### config.mk
export PLATFORM = asap7
export DESIGN_NAME = wptr_handler
export DESIGN_NICKNAME = d
export VERILOG_FILES = /design/src/rtl/wptr_handler.sv
export SDC_FILE = /design/constraint.sdc
export NUM_CORES = 1
export LEC_CHECK = 0
export BUFFER_PORTS_ARGS = -buffer_cell BUFx2_ASAP7_75t_R
export CORE_MARGIN = 1
export CORE_UTILIZATION = 40
export CORNER = BC
export CTS_BUF_LIST = BUFx2_ASAP7_75t_R BUFx4_ASAP7_75t_R BUFx8_ASAP7_75t_R
export DETAILED_ROUTE_END_ITERATION = 12
export GPL_ROUTABILITY_DRIVEN = 0
export PLACE_DENSITY_LB_ADDON = 0.12
export SLEW_MARGIN = 20
export SYNTH_ARGS = -nofsm -noshare
export SYNTH_HDL_FRONTEND = slang
export SYNTH_SLANG_ARGS = --single-unit
### constraint.sdc
# times in ps, capacitances in fF
create_clock -name wclk -period 265 [get_ports wclk]
set_clock_uncertainty 15 [all_clocks]
set_input_delay 13.25 -clock wclk [delete_from_list [all_inputs] [get_ports wclk]]
set_output_delay 13.25 -clock wclk [all_outputs]
set_load 1 [all_outputs]
### src/rtl/wptr_handler.sv
// wptr_handler: write-domain pointer and flag controller for an async FIFO.
// Advances binary/Gray write pointers, synchronizes the read Gray pointer,
// and produces registered full, almost_full, fill level and sticky overflow.
module wptr_handler #(
  parameter int PTR_WIDTH    = 3,
  parameter int AFULL_THRESH = 6
) (
  input  logic                 wclk,
  input  logic                 wrst,
  input  logic                 w_en,
  input  logic [PTR_WIDTH:0]   g_rptr,
  output logic                 w_inc,
  output logic [PTR_WIDTH:0]   b_wptr,
  output logic [PTR_WIDTH:0]   g_wptr,
  output logic [PTR_WIDTH:0]   g_rptr_sync,
  output logic                 full,
  output logic                 almost_full,
  output logic [PTR_WIDTH:0]   wr_level,
  output logic                 overflow
);

  localparam int PW = PTR_WIDTH + 1;
  localparam logic [PW-1:0] C_AFULL = PW'(AFULL_THRESH);

  function automatic logic [PW-1:0] bin2gray(input logic [PW-1:0] b);
    return (b >> 1) ^ b;
  endfunction

  // Prefix XOR from the MSB down.
  function automatic logic [PW-1:0] gray2bin(input logic [PW-1:0] g);
    logic [PW-1:0] b;
    b[PW-1] = g[PW-1];
    for (int i = PW - 2; i >= 0; i--) begin
      b[i] = b[i+1] ^ g[i];
    end
    return b;
  endfunction

  logic [PW-1:0] r_b_wptr;
  logic [PW-1:0] r_g_wptr;
  logic [PW-1:0] r_sync1;
  logic [PW-1:0] r_g_rptr_sync;
  logic          r_full;
  logic          r_afull;
  logic [PW-1:0] r_level;
  logic          r_ovf;

  logic          w_accept;
  logic [PW-1:0] w_b_wptr_next;
  logic [PW-1:0] w_g_wptr_next;
  logic [PW-1:0] w_b_rptr_next;
  logic [PW-1:0] w_level_next;
  logic          w_full_next;
  logic          w_afull_next;

  // Accept a write only when the registered full flag is clear and not in reset.
  assign w_accept      = w_en & ~r_full & ~wrst;
  assign w_b_wptr_next = r_b_wptr + {{PTR_WIDTH{1'b0}}, w_accept};
  assign w_g_wptr_next = bin2gray(w_b_wptr_next);

  // Flags are computed against the value g_rptr_sync is about to take
  // (sync1), so they land on the same edge as the synchronized pointer.
  assign w_b_rptr_next = gray2bin(r_sync1);
  assign w_level_next  = w_b_wptr_next - w_b_rptr_next;
  assign w_full_next   = (w_g_wptr_next == {~r_sync1[PW-1:PW-2], r_sync1[PW-3:0]});
  assign w_afull_next  = (w_level_next >= C_AFULL);

  // --- stage: two-flop read-pointer synchronizer, no logic between stages
  always_ff @(posedge wclk) begin
    if (wrst) begin
      r_sync1       <= '0;
      r_g_rptr_sync <= '0;
    end else begin
      r_sync1       <= g_rptr;
      r_g_rptr_sync <= r_sync1;
    end
  end

  // --- stage: write pointers, level and flags registered from _next values
  always_ff @(posedge wclk) begin
    if (wrst) begin
      r_b_wptr <= '0;
      r_g_wptr <= '0;
      r_level  <= '0;
      r_full   <= 1'b0;
      r_afull  <= 1'b0;
      r_ovf    <= 1'b0;
    end else begin
      r_b_wptr <= w_b_wptr_next;
      r_g_wptr <= w_g_wptr_next;
      r_level  <= w_level_next;
      r_full   <= w_full_next;
      r_afull  <= w_afull_next;
      r_ovf    <= r_ovf | (w_en & r_full);
    end
  end

  assign w_inc       = w_accept;
  assign b_wptr      = r_b_wptr;
  assign g_wptr      = r_g_wptr;
  assign g_rptr_sync = r_g_rptr_sync;
  assign full        = r_full;
  assign almost_full = r_afull;
  assign wr_level    = r_level;
  assign overflow    = r_ovf;

endmodule

==> qor_table.md, run 1 <==
| Step | Quantity | Value |
|:---|:---|:---|
| run status | Status | finished, violations left |
| run status | Failing checks | setup timing |
| place | Place WS | -7.00 ps |
| logic synthesis | Parity-gate share of the synthesized area counting xor and xnor cells | 0.113 |
| sta | Setup violations, final | 1 |
| detailed routing | Wire per inst | 1.20 um |
| worst setup path | Endpoint required time on the critical path | 286 ps |
| sta | Crit share post-route | 1.00 |
| logic synthesis | Number of nets in the synthesized netlist | 127 |
| global routing | Remaining Overflow, GRT | 0 |
| floorplanning | Area of the core region | 38.9 sq um |
| logic synthesis | Combinational family with the most area after synthesis | simple AND/OR/NAND/NOR gates |
| logic synthesis | Fraction of synthesis flops using an asynchronous set or reset pin | 0 |
| detailed routing | Routed vias/inst | 5.02 |
| worst setup path | Slowest stage delay, CP | 47 ps |
| worst setup path | Ordered list of cells on the worst path | XNOR2x1 -> XNOR2x2 -> XOR2x1 -> NOR2x2 -> FAx1 -> FAx1 -> NOR2x1 -> AND2x2 -> OR5x1 |
| global routing | Wire length of the first global-routing pass | 436 um |
| logic synthesis | Ranking of synthesized cells by instance count | DFFHQNx1_ASAP7_75t_R (22), AND2x2_ASAP7_75t_R (17), INVx1_ASAP7_75t_R (17) |
| worst setup path | Crit Path Class | flop to flop |
| detailed routing | Post-detailed-route DRC marker count | 0 |
| floorplanning | I/O Pins | 27 |
| sta | Max-Slew Margin vs Limit | 0.877 |
| sta | Least setup slack across all paths after layout | -0.215 ps |
| detailed routing | Routed wire length on M3 | 131 um |
| worst setup path | Cell with the biggest individual delay on the critical path | DFFHQNx1_ASAP7_75t_R |
| cts | Root buffer cell | BUFx2_ASAP7_75t_R |
| logic synthesis | Post-synth top area cell | DFFHQNx1_ASAP7_75t_R |
| cts | Max Root-Sink Buffers | 2 |
| floorplanning | Total die area | 68.9 sq um |
| floorplanning | Row Count | 23 |
| power | Areal power density over the cells | 13700 mW/mm^2 |
| global routing | Total Routing Usage GR | 0.0504 |
| cts | Clock insertion delay at the later pin of the skew report | 35 ps |
| floorplanning | Die span in x | 8.30 um |
| detailed routing | Starting DRC count in detailed routing | 13 |
| worst setup path | Largest driver fanout on the critical path | 2 |
| cts | H-tree depth | 1 |
| layout | Area added between synthesis and finish | 36.4% |
| logic synthesis | Top FF cell, synth | DFFHQNx1_ASAP7_75t_R |
| flow run | Max cap viols | 0 |
| power | Maximum vdd drop | 3.77 mV |
| sta | Transition time at the pin with the least slew margin | 39.2 ps |
| detailed routing | Final antenna-violating net count | 0 |
| cts | Number of buffers inserted during clock tree synthesis | 3 |
| detailed routing | First-pass DRT Iterations | 2 |
| layout | # nets final | 185 |
| place | Port buffer count | 26 |
| sta | Aggregate negative setup slack | -0.215 ps |
| sta | Unrepaired setup endpoints after global routing | yes |
| layout | Core utilization of the finished layout | 0.557 |
| power | Leakage component of the power | 14.2 nW |
| logic synthesis | Share of the synthesized area in the top cell type | 0.404 |
| min path | Hold Crit Class | input pin to flop |
| detailed routing | Wire length on M4 | 22 um |
| cts | Number of clock sinks | 22 |
| logic synthesis | Post-synthesis instance area | 15.9 sq um |
| sta | Number of pins exceeding their max-slew limit in the final report | 0 |
| global routing | Number of global-route vias before repair | 1097 |
| logic synthesis | Adder-cell area share of the yosys netlist | 0.0257 |
| floorplanning | Die Y-Extent | 8.30 um |
| cts | Clock slew at the register clock pins of the worst setup and hold paths | 27 ps |
| worst setup path | CP Capture Type | flop |
| power | Portion of total power attributed to sequential cells | 0.483 |
| place | Post-DP HPWL | 222 um |
| sta | Fmax achieved | 3770 MHz |
| logic synthesis | Number of flip-flops and latches in the synthesized netlist | 22 |
| floorplanning | Initial core utilization | 0.408 |
| logic synthesis | Most numerous cell in the Yosys netlist | DFFHQNx1_ASAP7_75t_R |
| logic synthesis | Simple-gate share of the synthesized area | 0.236 |
| sta | Final hold vios | 0 |
| power | Comb power frac | 0.280 |
| layout | Antenna cells | 0 |
| logic synthesis | Post-synth cell types | 27 |
| logic synthesis | Top cells by area, synth | DFFHQNx1_ASAP7_75t_R (40%), AND2x2_ASAP7_75t_R (9.4%), XNOR2x2_ASAP7_75t_R (8.1%), NOR2x1_ASAP7_75t_R (6.6%), OA211x2_ASAP7_75t_R (5.1%) |
| detailed routing | Routed WL | 266 um |
| power | Total Power | 0.297 mW |
| global routing | Maximum number of pins on one net before global-route repair | 13 |
| logic synthesis | Syn avg cell area | 0.135 sq um |
| power | Power Internal | 0.220 mW |
| worst setup path | Cell occurring most often along the worst timing path | FAx1_ASAP7_75t_R |
| detailed routing | Total number of vias | 1109 |
| layout | Fraction of layout cells with a size suffix above 1 | 0.617 |
| worst setup path | Signal arrival time at the worst endpoint | 287 ps |
| logic synthesis | Fraction of the mapped netlist area in compound gates | 0.135 |
| detailed routing | Routed length on M2 | 99 um |
| logic synthesis | Count of warnings emitted by yosys | 1 |
| worst setup path | CP startpoint kind | flop |
| sta | Minimum clock period after layout | 265 ps |
| power | Clock power share | 0.237 |
| logic synthesis | Sequential cell area fraction in the yosys report | 0.404 |
| power | Switching share of total power | 0.259 |
| cts | Clock tree from TritonCTS | built |
| power | Net load switching power | 0.0769 mW |
| logic synthesis | Mapped Cells | 118 |
## cells by family (layout without fill, tap and decap cells)
| kind of cell | Yosys count | count (layout) |
|---|---|---|
| DFF | 22 | 22 |
| adders and majority gates | 2 | 2 |
| buffers and inverters | 25 | 82 |
| and+or+nand+nor | 41 | 41 |
| AOI/OAI and AO/OA | 17 | 17 |
| xor gates and xnor gates | 11 | 11 |
## layout by cell type (no fill, tap or decap)
master                Yosys  routed
BUFx2_ASAP7_75t_R         3      43
XNOR2x2_ASAP7_75t_R       8       8
AO21x1_ASAP7_75t_R        1       1
AND5x1_ASAP7_75t_R        2       2
AND2x2_ASAP7_75t_R       17      17
NOR2x1_ASAP7_75t_R       12      12
INVx1_ASAP7_75t_R        17      17
NAND2x1_ASAP7_75t_R       1       1
OR2x2_ASAP7_75t_R         2       2
BUFx8_ASAP7_75t_R         0       1
OA31x2_ASAP7_75t_R        2       2
BUFx3_ASAP7_75t_R         1      18
FAx1_ASAP7_75t_R          2       2
XOR2x2_ASAP7_75t_R        1       1
AND3x1_ASAP7_75t_R        2       2
DFFHQNx1_ASAP7_75t_R     22      22
XOR2x1_ASAP7_75t_R        1       1
AOI211x1_ASAP7_75t_R      1       1
XNOR2x1_ASAP7_75t_R       1       1
OR4x1_ASAP7_75t_R         1       1
NOR2x2_ASAP7_75t_R        1       1
OA21x2_ASAP7_75t_R        5       5
AO32x1_ASAP7_75t_R        1       1
OA211x2_ASAP7_75t_R       7       7
OR5x1_ASAP7_75t_R         1       1
OR3x1_ASAP7_75t_R         2       2
INVx2_ASAP7_75t_R         3       3
## metrics by stage
stage | cells | instance area [sq um] | hold WS [ps]
3_3_place_gp | 202 | 20.1 | 12.0
3_5_place_dp | 202 | 20.1 | 12.2
2_1_floorplan | 118 | 15.9 | 0.403
4_1_cts | 220 | 21.6 | 1.32
5_1_grt | 221 | 21.7 | 1.27
6_report | 221 | 21.7 | 1.73
## flip-flops by register name, summed over array words and instances, names as in the netlist
signal	cells
almost_full	1
b_wptr	4
full	1
g_rptr_sync	4
g_wptr	3
overflow	1
r_sync1	4
wr_level	4
## per-layer routing
metal / global-route usage / vias up / share of wire
M7: 0 / - / 0
M6: 0 / 0 / 0
M5: 0.0218 / 0 / 0.045
M4: 0.0232 / 14 / 0.083
M3: 0.104 / 45 / 0.49
M2: 0.0980 / 572 / 0.37
M1: - / 478 / -
## final timing paths
kind / startpoint / endpoint / slack (ps) / cells past startpoint
setup reg to reg: r_sync1[3] / almost_full / -0.2 / 9
hold / removal: w_en / overflow / 2 / 4
hold reg to reg: r_sync1[0] / g_rptr_sync[0] / 34 / 1
setup / recovery: r_sync1[3] / almost_full / -0.2 / 9
## power groups by stage
stage               Clock, mW  Sequential (mW)  Combinational (mW)
floorplan                   0            0.148              0.0542
global placement            0            0.148              0.0781
global route           0.0745            0.144              0.0867
finish                 0.0704            0.143              0.0831
CTS                    0.0714            0.143              0.0830
detailed placement          0            0.148              0.0785
## critical path: cells and delay by family, from the launching register on
family / cells / cell delay [ps]
and+or+nand+nor: 4 / 74
xor gates and xnor gates: 3 / 68
adders and majority gates: 2 / 63
DFF: 1 / 47
## final cells by class
type	instances	area (sq um)
Timing Repair Buffer	58	4.49
Inverter	20	0.919
Sequential cell	22	6.42
Multi-Input combinational cell	71	8.09
Clock buffer	4	0.394
Tap cell	46	1.34
Fill cell	225	17.2
## timing repair
| action | CTS | global route |
|---|---|---|
| hold endpoints to repair | 16 | 0 |
| cloned | 0 | 0 |
| gates resized for setup | 0 | 0 |
| hold buffers | 14 | 0 |
| setup buffers | 0 | 1 |
| endpoints found under the setup margin | 1 | 2 |
Note: power is estimated with default switching activity, not from simulation.
==> run 2, diff against run 1 <==
Settings changed: TNS_END_PERCENT from default to 1.
==> qor_table.md, run 2 (synthesis gave the netlist of run 1 again) <==
| Step | Quantity | Value | Change |
|:---|:---|:---|:---|
| cts | H-tree depth | 1 | unchanged |
| min path | Hold_sp | w_en |  |
| worst setup path | Count of buffer and inverter cells on the critical path | 0 | unchanged |
| detailed routing | Starting DRC count in detailed routing | 27 | +14 |
| place | Post-DP HPWL | 215 um | -3.4% |
| layout | Footprint of the multi-input gates | 8.09 sq um | unchanged |
| worst setup path | Worst reg2reg startpoint | r_sync1[3] |  |
| place | Port buffer count | 26 | unchanged |
| layout | Most common cell after layout, fill and taps aside | BUFx2_ASAP7_75t_R |  |
| detailed routing | Post-detailed-route DRC marker count | 0 | unchanged |
| detailed routing | Routed WL | 257 um | -3.4% |
| worst setup path | CP startpoint kind | flop |  |
| worst setup path | Crit Path Class | flop to flop |  |
| worst setup path | Worst reg2reg setup slack | 0.2 ps | about the same |
| detailed routing | First-pass DRT Iterations | 2 | unchanged |
| layout | Antenna cells | 0 | unchanged |
| cts | Number of clock sinks | 22 | unchanged |
| worst setup path | Cell occurring most often along the worst timing path | FAx1_ASAP7_75t_R |  |
| worst setup path | Cell class contributing the biggest share of worst-path delay | simple AND/OR/NAND/NOR gates |  |
| layout | Fraction of layout cells with a size suffix above 1 | 0.613 | -0.00443 |
| global routing | Number of global-route vias before repair | 1093 | -0.36% |
| cts | Number of buffers inserted during clock tree synthesis | 3 | unchanged |
| sta | Transition time at the pin with the least slew margin | 39.0 ps | -0.198 ps |
| min path | Hold Crit Class | input pin to flop |  |
| floorplanning | Die Y-Extent | 8.30 um | unchanged |
| layout | Filler cell count in the final layout | 212 | -5.8% |
| sta | Final hold vios | 0 | unchanged |
| cts | Clock tree from TritonCTS | built |  |
| worst setup path | Reg-to-Reg End | almost_full |  |
| detailed routing | Final antenna-violating net count | 0 | unchanged |
| layout | Area occupied by registers | 6.42 sq um | unchanged |
| sta | Number of pins exceeding their max-slew limit in the final report | 0 | unchanged |
| detailed routing | Wire per inst | 1.17 um | -2.5% |
| floorplanning | I/O Pins | 27 | unchanged |
| sta | Fmax achieved | 3780 MHz | +0.14% |
| sta | Minimum clock period after layout | 265 ps | -0.374 ps |
| flow run | Max cap viols | 0 | unchanged |
| power | Total Power | 0.276 mW | -7.1% |
| run status | Status | complete, no violations |  |
| min path | Cell count of the worst hold path | 4 | unchanged |
| global routing | Total Routing Usage GR | 0.0512 | +0.000773 |
| floorplanning | Area of the core region | 38.9 sq um | unchanged |
| worst setup path | Ordered list of cells on the worst path | XNOR2x1 -> XNOR2x2 -> XOR2x1 -> NOR2x2 -> FAx1 -> FAx1 -> NOR2x1 -> AND2x2 -> OR5x1 |  |
| power | Maximum vdd drop | 3.71 mV | -1.6% |
| worst setup path | Slowest stage delay, CP | 46 ps | about the same |
| cts | Root buffer cell | BUFx2_ASAP7_75t_R |  |
| worst setup path | Endpoint required time on the critical path | 286 ps | about the same |
| floorplanning | Row Count | 23 | unchanged |
| detailed routing | Total number of vias | 1107 | -0.18% |
| sta | Unrepaired setup endpoints after global routing | yes |  |
| global routing | Wire length of the first global-routing pass | 444 um | +1.8% |
| detailed routing | Routed vias/inst | 5.05 | +0.73% |
| layout | Most frequent cells in the layout | BUFx2_ASAP7_75t_R (43), DFFHQNx1_ASAP7_75t_R (22), INVx1_ASAP7_75t_R (17), AND2x2_ASAP7_75t_R (17), BUFx3_ASAP7_75t_R (17) |  |
| floorplanning | Total die area | 68.9 sq um | unchanged |
| worst setup path | Signal arrival time at the worst endpoint | 286 ps | about the same |
| cts | Clock insertion delay at the later pin of the skew report | 34 ps | about the same |
| sta | Max-Slew Margin vs Limit | 0.878 | about the same |
| layout | # nets final | 184 | -0.54% |
| worst setup path | CP Capture Type | flop |  |
| floorplanning | Initial core utilization | 0.408 | unchanged |
| cts | Max Root-Sink Buffers | 2 | unchanged |
| sta | Setup violations, final | 0 | -1 |
| power | Leakage component of the power | 14.0 nW | -1.6% |
| min path | End point of the worst hold path | overflow |  |
| place | DP Cell Count | 202 | unchanged |
| global routing | Remaining Overflow, GRT | 0 | unchanged |
| power | Areal power density over the cells | 12900 mW/mm^2 | -5.9% |
| floorplanning | Die span in x | 8.30 um | unchanged |
| global routing | Maximum number of pins on one net before global-route repair | 13 | unchanged |
| cts | Post-CTS Repair Setup Buffers | 0 | unchanged |
| worst setup path | FF-to-FF path depth | 9 | unchanged |
| cts | # resized after CTS | 0 | unchanged |
| worst setup path | Largest driver fanout on the critical path | 2 | unchanged |
| sta | Crit share post-route | 0.999 | -0.00141 |
| worst setup path | Cell with the biggest individual delay on the critical path | DFFHQNx1_ASAP7_75t_R |  |
| cts | Clock slew at the register clock pins of the worst setup and hold paths | 26 ps | about the same |
| layout | Area added between synthesis and finish | 34.7% |  |
| layout | Post-route non-filler standard cell count | 219 | -0.90% |
==> run 2: worst max-delay path by stage <==
stage | start | to | slack (ps) | cells past startpoint
after detailed placement | r_sync1[3] | almost_full | -8 | 9
final | r_sync1[3] | almost_full | 0.2 | 9
after global placement | r_sync1[3] | almost_full | -3 | 9
after floorplan | r_sync1[3] | almost_full | -15 | 10
after CTS | r_sync1[3] | almost_full | -2 | 9
after global routing | r_sync1[3] | almost_full | -10 | 9
==> run 2: metal layers <==
metal / track usage / wire [um]
M7: 0 / 0
M6: 0 / 0
M5: 0.0256 / 13
M4: 0.0268 / 23
M3: 0.0995 / 124
M2: 0.100 / 97
==> run 2: timing repair <==
item / CTS / global route
hold buffers: 14 / 0
pin swaps: 0 / 2
endpoints found under the setup margin: 1 / 2
gates cloned: 0 / 0
endpoints found under the hold margin: 15 / 0
==> run 2: worst min-delay path, stage by stage <==
cell and delay, ps:
BUFx2_ASAP7_75t_R 10, BUFx2_ASAP7_75t_R 15, AO21x1_ASAP7_75t_R 14, AND2x2_ASAP7_75t_R 13
==> run 2: power by group <==
group	internal, mW	switching, mW
Clock	0.0156	0.0353
Combinational	0.0481	0.0336
Sequential	0.138	0.00473
Total	0.202	0.0736
==> run 2: area by class of cell <==
cell class              count  area share
inverters                  20      0.0429
clock buffers               3      0.0102
well taps                  46      0.0627
multi-input cells          71       0.378
flip-flops and latches     22       0.300
repair buffers             57       0.206
==> run 2: per-stage QoR <==
step	utilization	TNS, ps	hold slack, ps	setup WS (ps)	instance area, sq um
after detailed placement	0.518	-8.56	12.1	-8.03	20.1
final	0.550	0	2.54	0.158	21.4
after global routing	0.550	-11.1	1.14	-9.55	21.4
after global placement	0.518	-3.50	12.0	-3.50	20.1
after CTS	0.550	-1.65	2.11	-1.65	21.4
after floorplan	-	-25.7	0.403	-15.4	15.9
==> run 3, diff against run 2 <==
Settings changed: PLACE_DENSITY from default to 0.65, PLACE_DENSITY_LB_ADDON 0.12 to default, RECOVER_POWER from default to 25.
==> qor_table.md, run 3 (synthesis gave the netlist of run 1 again) <==
| Step | Quantity | Value | Change |
|:---|:---|:---|:---|
| worst setup path | Signal arrival time at the worst endpoint | 288 ps | +2 ps |
| run status | Status | finished, violations left |  |
| layout | Footprint of the multi-input gates | 8.09 sq um | unchanged |
| sta | Least setup slack across all paths after layout | -1.25 ps | -1.41 ps |
| layout | Post-Layout Inst Area | 21.2 sq um | -0.68% |
| sta | Setup violations, final | 1 | +1 |
| place | Total placed instance area | 20.0 sq um | -0.87% |
| worst setup path | CP Capture Type | flop |  |
| floorplanning | I/O Pins | 27 | unchanged |
| floorplanning | Row Count | 23 | unchanged |
| worst setup path | CP startpoint kind | flop |  |
| global routing | Wire length of the first global-routing pass | 450 um | +1.4% |
| floorplanning | Total die area | 68.9 sq um | unchanged |
| cts | H-tree depth | 1 | unchanged |
| detailed routing | Wire per inst | 1.20 um | +2.4% |
| layout | Post-route non-filler standard cell count | 218 | -0.46% |
| min path | Hold_sp | w_en |  |
| sta | Number of pins exceeding their max-slew limit in the final report | 0 | unchanged |
| worst setup path | Reg-to-Reg End | almost_full |  |
| sta | Final hold vios | 0 | unchanged |
| global routing | Number of global-route vias before repair | 1115 | +2.0% |
| detailed routing | Routed WL | 262 um | +1.9% |
| floorplanning | Initial core utilization | 0.408 | unchanged |
| cts | Clock insertion delay at the later pin of the skew report | 35 ps | about the same |
| sta | Max-Slew Margin vs Limit | 0.878 | about the same |
| worst setup path | Worst reg2reg startpoint | r_sync1[3] |  |
| worst setup path | Largest driver fanout on the critical path | 2 | unchanged |
| min path | End point of the worst hold path | overflow |  |
| detailed routing | Post-detailed-route DRC marker count | 0 | unchanged |
| power | Leakage component of the power | 13.8 nW | -1.2% |
| detailed routing | Starting DRC count in detailed routing | 14 | -48% |
| global routing | Total Routing Usage GR | 0.0506 | -0.000569 |
| power | Total Power | 0.278 mW | +0.69% |
| floorplanning | Area of the core region | 38.9 sq um | unchanged |
| worst setup path | FF-to-FF path depth | 9 | unchanged |
| layout | Most frequent cells in the layout | BUFx2_ASAP7_75t_R (46), DFFHQNx1_ASAP7_75t_R (22), INVx1_ASAP7_75t_R (18), AND2x2_ASAP7_75t_R (17), BUFx3_ASAP7_75t_R (13) |  |
| detailed routing | Uppermost metal layer occupied by signal nets | M5 |  |
| place | Place WS | -9.78 ps | -1.75 ps |
| cts | # resized after CTS | 0 | unchanged |
| run status | Failing checks | setup timing |  |
| cts | Clock tree from TritonCTS | built |  |
| worst setup path | Crit Path Class | flop to flop |  |
| detailed routing | Routed length on M2 | 96 um | -1.0% |
| cts | Number of clock sinks | 22 | unchanged |
| layout | Fraction of layout cells with a size suffix above 1 | 0.605 | -0.00807 |
| sta | Fmax achieved | 3760 MHz | -0.53% |
| global routing | Maximum number of pins on one net before global-route repair | 15 | +2 |
| place | Post-DP HPWL | 208 um | -2.9% |
| floorplanning | Die span in x | 8.30 um | unchanged |
| worst setup path | Worst reg2reg setup slack | -1 ps | about the same |
| detailed routing | Total number of vias | 1103 | -0.36% |
| sta | Unrepaired setup endpoints after global routing | yes |  |
| sta | Minimum clock period after layout | 266 ps | +1.41 ps |
| layout | Most common cell after layout, fill and taps aside | BUFx2_ASAP7_75t_R |  |
| detailed routing | Routed wire length on M3 | 128 um | +3.2% |
| layout | Antenna cells | 0 | unchanged |
| detailed routing | Routed vias/inst | 5.06 | about the same |
| cts | Root buffer cell | BUFx2_ASAP7_75t_R |  |
| cts | Number of buffers inserted during clock tree synthesis | 3 | unchanged |
| layout | Area occupied by registers | 6.42 sq um | unchanged |
| detailed routing | Final antenna-violating net count | 0 | unchanged |
| global routing | Remaining Overflow, GRT | 0 | unchanged |
| layout | Area added between synthesis and finish | 33.8% |  |
| power | Maximum vdd drop | 3.07 mV | -17% |
| cts | Max Root-Sink Buffers | 2 | unchanged |
| cts | Clock slew at the register clock pins of the worst setup and hold paths | 26 ps | about the same |
| detailed routing | Wire length on M4 | 26 um | +13% |
| sta | Transition time at the pin with the least slew margin | 39.0 ps | -0.0214 ps |
| layout | # nets final | 183 | -0.54% |
| worst setup path | Endpoint required time on the critical path | 286 ps | about the same |
| flow run | Max cap viols | 0 | unchanged |
| min path | Cell count of the worst hold path | 4 | unchanged |
| place | Port buffer count | 26 | unchanged |
| power | Areal power density over the cells | 13100 mW/mm^2 | +1.4% |
| min path | Hold Crit Class | input pin to flop |  |
| place | DP Cell Count | 200 | -0.99% |
| layout | Filler cell count in the final layout | 218 | +2.8% |
| detailed routing | First-pass DRT Iterations | 2 | unchanged |
| sta | Crit share post-route | 1.00 | +0.00533 |
| floorplanning | Die Y-Extent | 8.30 um | unchanged |
==> run 3: cell types whose count changed in the layout (fill, tap and decap cells not counted), sizes merged <==
cell	change
BUF	-1
==> run 3: per-layer routing <==
layer,vias to the layer above,global-route usage
M5,0,0.0186
M6,0,0
M2,557,0.0995
M4,17,0.0226
M1,475,-
M7,-,0
M3,54,0.106
==> run 3: what timing repair did <==
action | 4_1_cts | 5_1_grt
pin swaps | 0 | 1
setup buffers | 0 | 0
hold endpoints to repair | 11 | 0
endpoints found under the setup margin | 1 | 2
hold buffers | 15 | 0
gates cloned | 0 | 0
==> run 3: power by group <==
part           internal, mW  total [mW]  switching [mW]  leakage (nW)
clock network        0.0156      0.0531          0.0375         0.130
registers             0.138       0.143         0.00422          3.56
logic                0.0476      0.0819          0.0343          10.1
total                 0.202       0.278          0.0760          13.8
==> run 3: critical path, cell delays in order, from the launching register on <==
cell and delay (ps):
DFFHQNx1_ASAP7_75t_R 47, XNOR2x1_ASAP7_75t_R 21, XNOR2x2_ASAP7_75t_R 26, XOR2x1_ASAP7_75t_R 21, NOR2x2_ASAP7_75t_R 12, FAx1_ASAP7_75t_R 24
FAx1_ASAP7_75t_R 39, NOR2x1_ASAP7_75t_R 14, AND2x2_ASAP7_75t_R 17, OR5x1_ASAP7_75t_R 32
==> run 3: cell type report <==
class / instances / share of cell area
multi-input combinational: 71 / 0.381
sequential: 22 / 0.302
timing repair buffer: 56 / 0.201
tap: 46 / 0.0631
inverter: 20 / 0.0426
clock buffer: 3 / 0.0103
==> run 3: worst max path at each step <==
stage                    start           to  slack [ps]
finish              r_sync1[3]  almost_full          -1
global route        r_sync1[3]  almost_full         -12
CTS                 r_sync1[3]  almost_full          -3
detailed placement  r_sync1[3]  almost_full         -10
global placement    r_sync1[3]  almost_full          -3
floorplan           r_sync1[3]  almost_full         -15
==> run 3: metrics by stage <==
stage	TNS [ps]	utilization	hold slack, ps
6_report	-1.25	0.546	1.99
2_1_floorplan	-25.7	-	0.403
5_1_grt	-14.9	0.546	1.26
4_1_cts	-3.39	0.547	1.53
3_3_place_gp	-2.91	0.513	12.0
3_5_place_dp	-10.9	0.513	12.1
